--- config.mk ---
export PLATFORM = asap7
export DESIGN_NAME = vram_arbiter
export DESIGN_NICKNAME = d
export VERILOG_FILES = /design/src/rtl/vram_defs.sv /design/src/rtl/vram_arbiter_rr_arb2.sv /design/src/rtl/vram_arbiter.sv
export SDC_FILE = /design/constraint.sdc
export NUM_CORES = 1
export LEC_CHECK = 0
export BUFFER_PORTS_ARGS = -buffer_cell BUFx2_ASAP7_75t_R
export CAP_MARGIN = 20
export CORE_AREA = 0.8 0.8 11 16.3
export CORNER = BC
export CTS_BUF_LIST = BUFx8_ASAP7_75t_R BUFx16f_ASAP7_75t_R
export DETAILED_ROUTE_END_ITERATION = 8
export DIE_AREA = 0 0 11.8 17.1
export PLACE_DENSITY_LB_ADDON = 0.3
export SLEW_MARGIN = 20
export SYNTH_ARGS = -nofsm -noshare
export SYNTH_HDL_FRONTEND = slang
export SYNTH_SLANG_ARGS = --single-unit
--- constraint.sdc ---
# times in ps, capacitances in fF
create_clock -name clk_sys -period 600 [get_ports clk_sys]
set_input_delay 180 -clock clk_sys [delete_from_list [all_inputs] [get_ports clk_sys]]
set_output_delay 180 -clock clk_sys [all_outputs]
set_load 2 [all_outputs]
--- src/rtl/vram_defs.sv ---
// rtl/vram_defs.sv - shared VRAM requester IDs for the arbiter and its clients
package vram_defs;

    localparam int ID_W = 2;

    localparam logic [ID_W-1:0] ID_DISP = 2'd0;
    localparam logic [ID_W-1:0] ID_CPU  = 2'd1;
    localparam logic [ID_W-1:0] ID_DMA  = 2'd2;

endpackage

--- src/rtl/vram_arbiter_rr_arb2.sv ---
// rtl/vram_arbiter_rr_arb2.sv - two-way round-robin pick with last-winner pointer
module rr_arb2 (
    input  logic clk_i,
    input  logic rst_i,
    input  logic req_a_i,
    input  logic req_b_i,
    input  logic upd_a_i,
    input  logic upd_b_i,
    output logic gnt_a_o,
    output logic gnt_b_o
);

    // ptr_q high means b is preferred on the next tie
    logic ptr_q;
    logic ptr_d;

    always_comb begin
        gnt_a_o = req_a_i & (~req_b_i | ~ptr_q);
        gnt_b_o = req_b_i & (~req_a_i | ptr_q);
        ptr_d   = ptr_q;
        if (upd_a_i) begin
            ptr_d = 1'b1;
        end else if (upd_b_i) begin
            ptr_d = 1'b0;
        end
    end

    always_ff @(posedge clk_i) begin
        if (rst_i) begin
            ptr_q <= 1'b0;
        end else begin
            ptr_q <= ptr_d;
        end
    end

endmodule

--- src/rtl/vram_arbiter.sv ---
// rtl/vram_arbiter.sv - three-requester single-port VRAM arbiter
module vram_arbiter
    import vram_defs::*;
#(
    parameter int ADDRW      = 14,
    parameter int DATAW      = 16,
    parameter int STARVE_MAX = 8
) (
    input  logic             clk_sys,
    input  logic             rst_sys,
    input  logic             disp_req,
    input  logic             disp_we,
    input  logic [ADDRW-1:0] disp_addr,
    input  logic [DATAW-1:0] disp_din,
    input  logic             cpu_req,
    input  logic             cpu_we,
    input  logic [ADDRW-1:0] cpu_addr,
    input  logic [DATAW-1:0] cpu_din,
    input  logic             dma_req,
    input  logic             dma_we,
    input  logic [ADDRW-1:0] dma_addr,
    input  logic [DATAW-1:0] dma_din,
    output logic             disp_gnt,
    output logic             disp_rvalid,
    output logic [DATAW-1:0] disp_dout,
    output logic             cpu_gnt,
    output logic             cpu_rvalid,
    output logic [DATAW-1:0] cpu_dout,
    output logic             dma_gnt,
    output logic             dma_rvalid,
    output logic [DATAW-1:0] dma_dout,
    output logic             mem_we,
    output logic [ADDRW-1:0] mem_addr,
    output logic [DATAW-1:0] mem_din,
    input  logic [DATAW-1:0] mem_dout
);

    localparam logic [7:0] STARVE_LIM = 8'(STARVE_MAX);

    logic [7:0]       cpu_wait_q, cpu_wait_d, dma_wait_q, dma_wait_d;
    logic             cpu_starved, dma_starved, any_starved;
    logic             rr_gnt_a, rr_gnt_b, any_gnt;
    logic [ID_W-1:0]  sel_id;
    logic             sel_we;
    logic [ADDRW-1:0] sel_addr;
    logic [DATAW-1:0] sel_din;

    logic             mem_we_q, s1_rd_q, rd_valid_q;
    logic [ID_W-1:0]  s1_id_q, rd_id_q;
    logic [ADDRW-1:0] mem_addr_q;
    logic [DATAW-1:0] mem_din_q, disp_dout_q, cpu_dout_q, dma_dout_q;

    assign cpu_starved = cpu_req && (cpu_wait_q == STARVE_LIM);
    assign dma_starved = dma_req && (dma_wait_q == STARVE_LIM);
    assign any_starved = cpu_starved | dma_starved;

    // Starved requesters reuse the round-robin pick so a double starvation stays fair
    rr_arb2 u_rr (
        .clk_i   (clk_sys),
        .rst_i   (rst_sys),
        .req_a_i (any_starved ? cpu_starved : cpu_req),
        .req_b_i (any_starved ? dma_starved : dma_req),
        .upd_a_i (cpu_gnt),
        .upd_b_i (dma_gnt),
        .gnt_a_o (rr_gnt_a),
        .gnt_b_o (rr_gnt_b)
    );

    always_comb begin
        disp_gnt = disp_req & ~any_starved & ~rst_sys;
        cpu_gnt  = rr_gnt_a & (any_starved | ~disp_req) & ~rst_sys;
        dma_gnt  = rr_gnt_b & (any_starved | ~disp_req) & ~rst_sys;
        any_gnt  = disp_gnt | cpu_gnt | dma_gnt;

        sel_id   = ID_DISP;
        sel_we   = disp_we;
        sel_addr = disp_addr;
        sel_din  = disp_din;
        if (cpu_gnt) begin
            sel_id   = ID_CPU;
            sel_we   = cpu_we;
            sel_addr = cpu_addr;
            sel_din  = cpu_din;
        end else if (dma_gnt) begin
            sel_id   = ID_DMA;
            sel_we   = dma_we;
            sel_addr = dma_addr;
            sel_din  = dma_din;
        end

        cpu_wait_d = 8'd0;
        if (cpu_req && !cpu_gnt) begin
            cpu_wait_d = (cpu_wait_q == STARVE_LIM) ? STARVE_LIM : cpu_wait_q + 8'd1;
        end
        dma_wait_d = 8'd0;
        if (dma_req && !dma_gnt) begin
            dma_wait_d = (dma_wait_q == STARVE_LIM) ? STARVE_LIM : dma_wait_q + 8'd1;
        end
    end

    always_ff @(posedge clk_sys) begin
        if (rst_sys) begin
            cpu_wait_q  <= 8'd0;
            dma_wait_q  <= 8'd0;
            mem_we_q    <= 1'b0;
            s1_rd_q     <= 1'b0;
            s1_id_q     <= '0;
            mem_addr_q  <= '0;
            mem_din_q   <= '0;
            rd_valid_q  <= 1'b0;
            rd_id_q     <= '0;
            disp_dout_q <= '0;
            cpu_dout_q  <= '0;
            dma_dout_q  <= '0;
        end else begin
            cpu_wait_q <= cpu_wait_d;
            dma_wait_q <= dma_wait_d;
            mem_we_q   <= any_gnt & sel_we;
            s1_rd_q    <= any_gnt & ~sel_we;
            s1_id_q    <= sel_id;
            if (any_gnt) begin
                mem_addr_q <= sel_addr;
                mem_din_q  <= sel_din;
            end
            rd_valid_q <= s1_rd_q;
            rd_id_q    <= s1_id_q;
            if (rd_valid_q) begin
                if (rd_id_q == ID_DISP) disp_dout_q <= mem_dout;
                if (rd_id_q == ID_CPU)  cpu_dout_q  <= mem_dout;
                if (rd_id_q == ID_DMA)  dma_dout_q  <= mem_dout;
            end
        end
    end

    // Outputs are masked by reset so they read zero from the first reset cycle
    always_comb begin
        disp_rvalid = rd_valid_q && (rd_id_q == ID_DISP) && !rst_sys;
        cpu_rvalid  = rd_valid_q && (rd_id_q == ID_CPU)  && !rst_sys;
        dma_rvalid  = rd_valid_q && (rd_id_q == ID_DMA)  && !rst_sys;
        disp_dout   = rst_sys ? '0 : (disp_rvalid ? mem_dout : disp_dout_q);
        cpu_dout    = rst_sys ? '0 : (cpu_rvalid  ? mem_dout : cpu_dout_q);
        dma_dout    = rst_sys ? '0 : (dma_rvalid  ? mem_dout : dma_dout_q);
        mem_we      = mem_we_q & ~rst_sys;
        mem_addr    = rst_sys ? '0 : mem_addr_q;
        mem_din     = rst_sys ? '0 : mem_din_q;
    end

endmodule

* Word-level counts from Yosys, hierarchy flattened
Index checks and enable logic that the tools add are counted.
Word-level totals: output and inout port bits 85, memories 0, memory bits (writable) 0, latch bits 0, input bits 114, register bits 102, ROM bits 0
Operators by class: reductions and logical operators 23, bitwise logic cells 26, add/sub/neg operators 2, divide/modulo/power cells 0, multiply operators 0, order comparisons 0, mux-type cells 22, eq/ne operators 4, shifts and indexed selects 0
Operators by type and width (number):
- 16-bit two-way mux | 9
- 14-bit two-way mux | 3
- 8-bit by 1-bit adder with 8-bit output, second input constant | 2
- 8-bit by 4-bit == test with 1-bit output, second input constant | 2
- 1-bit bitwise AND | 11
- 1-bit logical AND | 10
- 1-bit NOT | 9
- 4-bit two-way mux | 2
- 1-bit two-way mux | 7
- 1-bit bitwise OR | 6
- 2-bit AND reduction | 3
- 2-bit OR reduction | 3
- 3-bit OR reduction | 2
- 1-bit zero test | 3
- 2-bit by 1-bit == test with 1-bit output, second input constant | 1
- 2-bit == test, second input constant | 1
- 2-bit zero test | 1
- 2-bit two-way mux | 1
- 2-bit nonzero test | 1

* Logic depth before layout (Yosys ltp)
Gate-level depths: netlist of the first run.
word-level depth 13, depth in mapped cells 8

* Hierarchy
From an unflattened synthesis of the first run, not the netlist that was laid out.
Unflattened totals: cells, all modules 611, area total of the unflattened synthesis 79.242 µm²
By module, submodules not included:
- vram_arbiter | area an instance 78.455 µm², cells each 604, times used 1
- rr_arb2 | area an instance 0.787 µm², cells each 7, times used 1

* Worst setup path before layout of the first run
No wires, ideal clock.
kind input port to output port, start point input rst_sys, end point output dma_dout[10], cell stages on the path 5, buffers on the path 3, data arrival time 289.6 ps, required time 420.0 ps, slack 130.4 ps, cell sequence INVx1 > BUFx2 > BUFx2 > BUFx2 > OA211x2
Between the ends: longest elaborated chain between the ends 4
RTL lines:
- start, declared | RTL line vram_arbiter.sv:10 | input logic rst_sys,
- 1-bit zero test | RTL line vram_arbiter.sv:139 | dma_rvalid = rd_valid_q && (rd_id_q == ID_DMA) && !rst_sys;
- 1-bit logical AND | RTL line vram_arbiter.sv:139
- 16-bit two-way mux | RTL line vram_arbiter.sv:142 | dma_dout = rst_sys ? '0 : (dma_rvalid ? mem_dout : dma_dout_q);
- 16-bit two-way mux (*) | RTL line vram_arbiter.sv:142
- end, declared | RTL line vram_arbiter.sv:31 | output logic [DATAW-1:0] dma_dout,
Every way passes the cells marked *; elsewhere a longest branch is shown, timed or not.

* Final worst setup path of the first run
start point input rst_sys, end point output dma_dout[1]
The elaborated chain is that of the path after synthesis.

==> summary.txt, run 1 <==
outcome: finished clean
depth of the CTS H-tree: 3
Post-Route Hold Slack: 30.3 ps
vias in the first global route: 5,798
most frequent standard cell in the layout excluding fill and tap cells: BUFx2
First DRT Iteration DRCs: 182
final setup slack of the worst path: 65.9 ps
row count: 57
wire length reported by the detailed router: 1.69 mm
total routing usage reported by global routing: 10.0%
I/O pin count: 199
r2r setup slk: 334 ps
Worst Clk Skew: 3.40 ps
start of the worst register-to-register path: cpu_wait_q[0]
fin. max-slew vios: 0
commonest cells after routing, fill and taps aside: 198 x BUFx2, 102 x DFFHQNx1, 97 x OA211x2, 62 x NAND2x1, 39 x AND3x1
flop and latch count out of synthesis: 102
hold depth: 1
Die Height: 17.1 µm
fillers: 857
post-layout utilization of the core: 59.6%
classification of the worst-slack hold path: register to register
TritonCTS clock tree: built
WP data arrival: 354 ps
Max rail drop VDD: 2170 µV
depth of the worst register-to-register path: 7
post-synth design cell area: 76.5 µm²
required time of the critical path: 420 ps
accumulated negative setup slack: 0 ps
area inside the core boundary: 156 µm²
kind of end point of the critical path: primary output
Post-Place Setup Slack: 90.6 ps
Endpoint, Worst Hold: rd_valid_q
effective utilization at floorplan: 48.9%
fraction of final layout cells with drive strength greater than 1: 56.5%
worst-margin pin slew: 158 ps
post-CTS sizing: 0
PD cells: 6270 mW/mm²
CP Buf/Inv Count: 4
count of antenna-violating nets left after detailed routing: 0
via total after detailed routing: 6,104
number of setup violations in the final report: 0
clock net sink count: 102
Final nets: 828
part of the Yosys area used for sequential elements: 38.9%
number of hold-slack violations in the final timing report: 0
synthesized area divided by synthesized cell count: 0.138 µm²
slew margin rel.: 50.6%
post-DR vias/cell: 7.33
startpoint of the lowest-slack hold path: s1_rd_q
router iterations before antenna repair: 4
die area: 202 µm²
number of antenna repair diodes: 0
Num CTS Buffers: 9
Worst Path Max Fanout: 130
post-layout power: 584 µW
Leakage Power: 55.9 nW
Gate Count Post-Synth: 553
total congestion overflow: 0
dominant register cell in the synthesized netlist: DFFHQNx1
post-route standard cell area excluding fillers: 93.1 µm²
WL M4: 167 µm
number of port buffers: 198
total of hold buffers inserted after clock tree synthesis: 0
HPWL reported at the end of detailed placement: 1.25 mm
clock period minus worst slack: 534 ps
flip-flop and latch area: 29.7 µm²
fraction of post-synthesis cell area in the top cell type by area: 38.9%
max-cap violations: 0
Most common cell on crit path: BUFx2
DIE WIDTH: 11.8 µm
Post-Synthesis Net Count: 667
clock-pin slew of the registers on the worst-case setup and hold paths: 15 ps
area of the multi-input gates: 41.5 µm²
distinct cell type count after synthesis: 35
clock latency of the later-clocked register in the worst-skew pair: 42 ps
CP top delay family: buffers and inverters
endpoint of the worst-slack reg-to-reg timing path: cpu_wait_q[1]
total instance count after detailed placement: 817
M2 WL: 578 µm
slowest stage cell on the critical path: OA211x2
CP peak stage delay: 64 ps
library cell with the largest summed area after synthesis: DFFHQNx1
setup repair after global routing missed its margin: false
M3 routed WL: 846 µm
maximum operating frequency: 1870 MHz
clock root buffer: BUFx8
fin crit share: 89.0%
wire per inst: 2.03 µm
Layout Cells excl Fill: 833
remaining routing DRC violations: 0
post-CTS repair timing setup buffer count: 0
share of synthesized flip-flops with an asynchronous set or reset: 0%
Crit Path Class: primary input to primary output
type of origin of the critical path: primary input
ordered cell list for the critical path: BUFx2 -> INVx2 -> BUFx6f -> OA211x2 -> BUFx2
first-pass GRT wire length: 2.70 mm
cells taking the most area after synthesis: DFFHQNx1 39%, OA211x2 15%, NAND2x1 7.1%
area growth from synthesis to layout: 21.8%
Max clock buf depth: 2
cell area after placement: 90.4 µm²
number of warnings reported in the yosys synthesis log: 1
RD Place Congestion: 0.528
pin count of the biggest net entering global routing: 131
flip-flops by register name (all words and copies together) (netlist names):
signal / cells
mem_din_q: 16
disp_dout_q: 16
s1_id_q: 2
dma_wait_q: 8
rd_valid_q: 1
mem_addr_q: 14
cpu_dout_q: 16
u_rr.ptr_q: 1
s1_rd_q: 1
dma_dout_q: 16
mem_we_q: 1
cpu_wait_q: 8
rd_id_q: 2
per-layer routing:
metal  GRT usage, %  vias up  share of wire [%]
M1                -     2386                  -
M6                0        0                  0
M5             4.23        0                5.8
M4             3.22      114                9.9
M7                0        -                  0
M3             20.6      413                 50
M2             20.8     3191                 34
kinds of logic (layout without fill, tap and decap cells):
kind of cell    Yosys count  in the layout  synth area share [%]
compound gates          202            202                  32.7
xor+xnor                  5              5                  1.05
buf+inv                  70            236                  6.88
flops                   102            102                  38.9
simple gates            174            174                  20.5
how the worst max path moves through the flow:
| stage | from | end | cells past startpoint |
|---|---|---|---|
| after CTS | dma_req | cpu_gnt | 6 |
| after detailed placement | dma_req | cpu_gnt | 6 |
| final | rst_sys | dma_dout[1] | 5 |
| after floorplan | rst_sys | dma_dout[10] | 5 |
| after global routing | rst_sys | dma_dout[1] | 5 |
| after global placement | dma_req | cpu_gnt | 6 |
report_power, final:
part | total, mW | internal (mW) | switching [mW] | leakage, nW
Combinational | 0.112 | 0.0598 | 0.0518 | 37.2
Sequential | 0.283 | 0.276 | 0.00711 | 16.5
Clock | 0.189 | 0.0913 | 0.0981 | 2.18
Total | 0.584 | 0.427 | 0.157 | 55.9
cell usage after synthesis (3+ instances only):
master / count
AO221x1: 30
BUFx6f: 6
NOR2x1: 37
OAI21x1: 4
AND4x1: 3
AND3x1: 39
OA21x2: 34
NAND2x1: 62
BUFx3: 3
AND2x2: 10
DFFHQNx1: 102
OR3x1: 11
OA211x2: 97
BUFx2: 45
AO22x2: 27
INVx1: 13
XNOR2x2: 3
AO22x1: 4
layout make-up:
type,count,area share [%]
clock buffers,11,2.07
clock inverters,5,0.877
inverters,15,0.798
multi-input cells,381,44.5
flip-flops and latches,102,31.9
well taps,114,3.57
repair buffers,205,16.2
Power figures use the tool's default switching activity.
==> inputs of run 2 (changes only) <==
--- a/config.mk
+++ b/config.mk
@@ -7,11 +7,11 @@
 export LEC_CHECK = 0
 export BUFFER_PORTS_ARGS = -buffer_cell BUFx2_ASAP7_75t_R
 export CAP_MARGIN = 20
-export CORE_AREA = 0.8 0.8 11 16.3
+export CORE_AREA = 1 1 14.2 20.9
 export CORNER = BC
 export CTS_BUF_LIST = BUFx8_ASAP7_75t_R BUFx16f_ASAP7_75t_R
 export DETAILED_ROUTE_END_ITERATION = 8
-export DIE_AREA = 0 0 11.8 17.1
+export DIE_AREA = 0 0 15.2 21.9
 export PLACE_DENSITY_LB_ADDON = 0.3
 export SLEW_MARGIN = 20
 export SYNTH_ARGS = -nofsm -noshare
==> run 2 against run 1 <==
Sequential share of layout area down 0.34 points. Setup slack better by 15 ps. Via count up 1.5%. Largest power group unchanged. Core utilization down 23 points. Global-route usage down 2.9 points.
==> summary.txt, run 2 (same netlist as run 1, synthesis figures left out) <==
outcome: finished clean
Endpoint, Worst Hold: rd_id_q[0]
WL M4: 216 µm
number of hold-slack violations in the final timing report: 0
depth of the worst register-to-register path: 7
flip-flop and latch area: 29.7 µm²
post-CTS repair timing setup buffer count: 0
Max rail drop VDD: 1940 µV
First DRT Iteration DRCs: 146
number of setup violations in the final report: 0
Max clock buf depth: 2
wire length reported by the detailed router: 1.99 mm
maximum operating frequency: 1930 MHz
r2r setup slk: 328 ps
clock net sink count: 102
start of the worst register-to-register path: dma_wait_q[2]
area growth from synthesis to layout: 23.1%
area inside the core boundary: 259 µm²
accumulated negative setup slack: 0 ps
wire per inst: 2.29 µm
Die Height: 21.9 µm
Worst Clk Skew: 3.74 ps
post-CTS sizing: 0
clock latency of the later-clocked register in the worst-skew pair: 44 ps
total of hold buffers inserted after clock tree synthesis: 0
endpoint of the worst-slack reg-to-reg timing path: cpu_wait_q[6]
post-layout utilization of the core: 36.4%
setup repair after global routing missed its margin: false
remaining routing DRC violations: 0
first-pass GRT wire length: 2.98 mm
classification of the worst-slack hold path: register to register
via total after detailed routing: 6,197
fillers: 1,281
number of port buffers: 198
required time of the critical path: 420 ps
area of the multi-input gates: 41.5 µm²
kind of end point of the critical path: primary output
fin crit share: 86.4%
I/O pin count: 199
WP data arrival: 339 ps
RD Place Congestion: 0.547
fraction of final layout cells with drive strength greater than 1: 56.2%
most frequent standard cell in the layout excluding fill and tap cells: BUFx2
count of antenna-violating nets left after detailed routing: 0
fin. max-slew vios: 0
HPWL reported at the end of detailed placement: 1.39 mm
Final nets: 830
M2 WL: 716 µm
depth of the CTS H-tree: 3
hold depth: 1
post-DR vias/cell: 7.15
Worst Path Max Fanout: 52
clock root buffer: BUFx8
die area: 333 µm²
slew margin rel.: 63.5%
clock-pin slew of the registers on the worst-case setup and hold paths: 15 ps
Crit Path Class: primary input to primary output
PD cells: 6310 mW/mm²
type of origin of the critical path: primary input
total instance count after detailed placement: 851
pin count of the biggest net entering global routing: 53
commonest cells after routing, fill and taps aside: 198 x BUFx2, 102 x DFFHQNx1, 97 x OA211x2, 62 x NAND2x1, 39 x AND3x1
clock period minus worst slack: 519 ps
router iterations before antenna repair: 4
total congestion overflow: 0
total routing usage reported by global routing: 7.09%
startpoint of the lowest-slack hold path: s1_id_q[0]
max-cap violations: 0
Layout Cells excl Fill: 867
Post-Place Setup Slack: 90.9 ps
DIE WIDTH: 15.2 µm
vias in the first global route: 5,772
effective utilization at floorplan: 29.6%
Leakage Power: 56.2 nW
Num CTS Buffers: 9
final setup slack of the worst path: 81.3 ps
row count: 73
number of antenna repair diodes: 0
worst-margin pin slew: 117 ps
TritonCTS clock tree: built
M3 routed WL: 945 µm
==> run 2: changes by cell type in the layout (fill, tap and decap cells not counted), sizes merged <==
cell     previous run  this run
BUF               216       218
CKINVDC             1         0
INV                19        20
==> run 2: power breakdown <==
group	switching [mW]	total, mW	internal (mW)
clock network	0.0954	0.197	0.102
logic	0.0529	0.113	0.0602
registers	0.00706	0.283	0.276
==> run 2: per-layer routing <==
layer,global-route usage [%],vias up,part of all wire [%]
M1,-,2390,-
M2,14.8,3300,36
M3,13.8,389,48
M4,3.23,118,11
M5,3.01,0,5.5
M6,0,0,0
M7,0,-,0
==> run 2: layout make-up <==
| cell class | count | share of cell area (%) |
|---|---|---|
| multi-input combinational | 381 | 44.1 |
| inverter | 15 | 0.790 |
| clock buffer | 11 | 2.35 |
| timing repair buffer | 207 | 16.3 |
| tap | 146 | 4.52 |
| clock inverter | 5 | 0.372 |
| sequential | 102 | 31.6 |
==> run 2: how the worst max path moves through the flow <==
stage / from / endpoint / slack [ps] / depth (start not counted)
after floorplan: rst_sys / dma_dout[10] / 130 / 5
after global placement: rst_sys / dma_gnt / 92 / 7
after detailed placement: rst_sys / dma_dout[3] / 91 / 5
after CTS: rst_sys / dma_gnt / 91 / 7
after global routing: rst_sys / dma_dout[3] / 79 / 5
final: rst_sys / dma_dout[3] / 81 / 5
==> run 2: through the flow <==
stage          hold slack (ps)  area (µm²)  total power, mW
2_1_floorplan             32.8        76.5            0.370
3_3_place_gp              32.9        91.5            0.405
3_5_place_dp              33.4        91.5            0.405
4_1_cts                   32.9        94.1            0.599
5_1_grt                   34.9        94.1            0.611
6_report                  32.1        94.1            0.594
==> run 2: worst max-delay path, cell delays in order <==
cell	delay, ps
BUFx2	14
INVx2	34
BUFx6f	33
OA211x2	43
BUFx2	16
==> inputs of run 3 (changes only) <==
--- a/config.mk
+++ b/config.mk
@@ -12,6 +12,7 @@
 export CTS_BUF_LIST = BUFx8_ASAP7_75t_R BUFx16f_ASAP7_75t_R
 export DETAILED_ROUTE_END_ITERATION = 8
 export DIE_AREA = 0 0 15.2 21.9
+export MAX_ROUTING_LAYER = M5
 export PLACE_DENSITY_LB_ADDON = 0.3
 export SLEW_MARGIN = 20
 export SYNTH_ARGS = -nofsm -noshare
==> constraint.sdc (replaced) <==
# times in ps, capacitances in fF
create_clock -name clk_sys -period 670 [get_ports clk_sys]
set_input_delay 201 -clock clk_sys [delete_from_list [all_inputs] [get_ports clk_sys]]
set_output_delay 201 -clock clk_sys [all_outputs]
set_load 2 [all_outputs]
==> run 3 against run 2 <==
Setup slack improved by 8.9 ps. Die area stayed put. Clock skew shrank 0.98 ps. Global-route usage increased by 2.2 points. Final area fell by 0.53%. Worst hold slack worse by 0.28 ps. Clock-buffer cell count decreased by 2. Combinational power shrank 11%. Core utilization fell by 0.19 points. Critical path type unchanged.
==> summary.txt, run 3 (same netlist as run 1, synthesis figures left out) <==
outcome: finished clean
count of antenna-violating nets left after detailed routing: 0
number of antenna repair diodes: 0
classification of the worst-slack hold path: register to register
slew margin rel.: 60.3%
Num CTS Buffers: 9
depth of the CTS H-tree: 3
required time of the critical path: 469 ps
clock-pin slew of the registers on the worst-case setup and hold paths: 15 ps
commonest cells after routing, fill and taps aside: 198 x BUFx2, 102 x DFFHQNx1, 97 x OA211x2, 62 x NAND2x1, 39 x AND3x1
total routing usage reported by global routing: 9.24%
total instance count after detailed placement: 850
post-CTS repair timing setup buffer count: 0
start of the worst register-to-register path: cpu_wait_q[0]
launching element of the worst setup path: dma_req
Worst Path Max Fanout: 33
Final nets: 829
first-pass GRT wire length: 2.99 mm
type of origin of the critical path: primary input
Crit Path Class: primary input to primary output
router iterations before antenna repair: 4
remaining routing DRC violations: 0
I/O pin count: 199
maximum operating frequency: 1720 MHz
fraction of final layout cells with drive strength greater than 1: 56.4%
effective utilization at floorplan: 29.6%
Worst Clk Skew: 2.76 ps
total congestion overflow: 0
RD Place Congestion: 0.586
post-DR vias/cell: 6.95
total of hold buffers inserted after clock tree synthesis: 0
DIE WIDTH: 15.2 µm
max-cap violations: 0
First DRT Iteration DRCs: 186
post-CTS sizing: 0
setup repair after global routing missed its margin: false
number of port buffers: 198
fin crit share: 86.5%
WP data arrival: 379 ps
Layout Cells excl Fill: 864
wire per inst: 2.28 µm
Max rail drop VDD: 1450 µV
fin. max-slew vios: 0
worst-margin pin slew: 127 ps
clock period minus worst slack: 580 ps
clock root buffer: BUFx8
vias in the first global route: 5,711
number of setup violations in the final report: 0
wire length reported by the detailed router: 1.97 mm
startpoint of the lowest-slack hold path: s1_id_q[1]
TritonCTS clock tree: built
Max clock buf depth: 2
HPWL reported at the end of detailed placement: 1.41 mm
accumulated negative setup slack: 0 ps
number of hold-slack violations in the final timing report: 0
die area: 333 µm²
row count: 73
PD cells: 5380 mW/mm²
via total after detailed routing: 6,009
most frequent standard cell in the layout excluding fill and tap cells: BUFx2
Die Height: 21.9 µm
clock net sink count: 102
Leakage Power: 55.5 nW
clock latency of the later-clocked register in the worst-skew pair: 43 ps
area inside the core boundary: 259 µm²
kind of end point of the critical path: primary output
pin count of the biggest net entering global routing: 97
post-layout power: 504 µW
area growth from synthesis to layout: 22.4%
fillers: 1,254
==> run 3: routing by layer <==
metal  global-route usage [%]  wire length (µm)  up-vias
M7                          -                 0        -
M2                       13.8               707     3191
M1                          -                 -     2386
M4                       2.64               152      114
M6                          -                 0        0
M3                       15.0               997      318
M5                       3.12               111        0
==> run 3: final cells by class <==
type	instances	area, µm²	area share (%)
Multi-Input combinational cell	381	41.5	44.3
Sequential cell	102	29.7	31.8
Timing Repair Buffer	206	15.2	16.2
Tap cell	146	4.26	4.55
Clock buffer	9	1.57	1.68
Inverter	15	0.744	0.794
Clock inverter	5	0.642	0.685
==> run 3: report_power, final <==
part           internal (mW)  switching, mW  leakage, nW  total (mW)
clock network         0.0658         0.0838         1.69       0.150
registers              0.247        0.00632         16.5       0.254
logic                 0.0536         0.0471         37.3       0.101
total                  0.367          0.137         55.5       0.504
==> run 3: per-stage QoR <==
step / utilization (%) / area, µm² / hold slack [ps] / setup WS, ps
final: 36.2 / 93.6 / 31.9 / 90.3
after global routing: 36.2 / 93.6 / 32.9 / 83.1
after CTS: 36.2 / 93.6 / 31.8 / 88.6
after detailed placement: 35.3 / 91.4 / 33.1 / 88.6
after global placement: 35.3 / 91.4 / 32.9 / 87.9
after floorplan: - / 76.5 / 32.8 / 158
==> run 3: final timing paths <==
path / end / slack (ps) / cells after the start
max: cpu_gnt / 90 / 6
min: rd_id_q[1] / 32 / 1
min reg2reg: rd_id_q[1] / 32 / 1
max reg2reg: cpu_wait_q[7] / 401 / 7
==> run 3: critical path, cell delays in order <==
cell and delay (ps):
BUFx2 39, AND5x1 34, OA21x2 17, OR4x1 36, INVx5 22, BUFx2 22
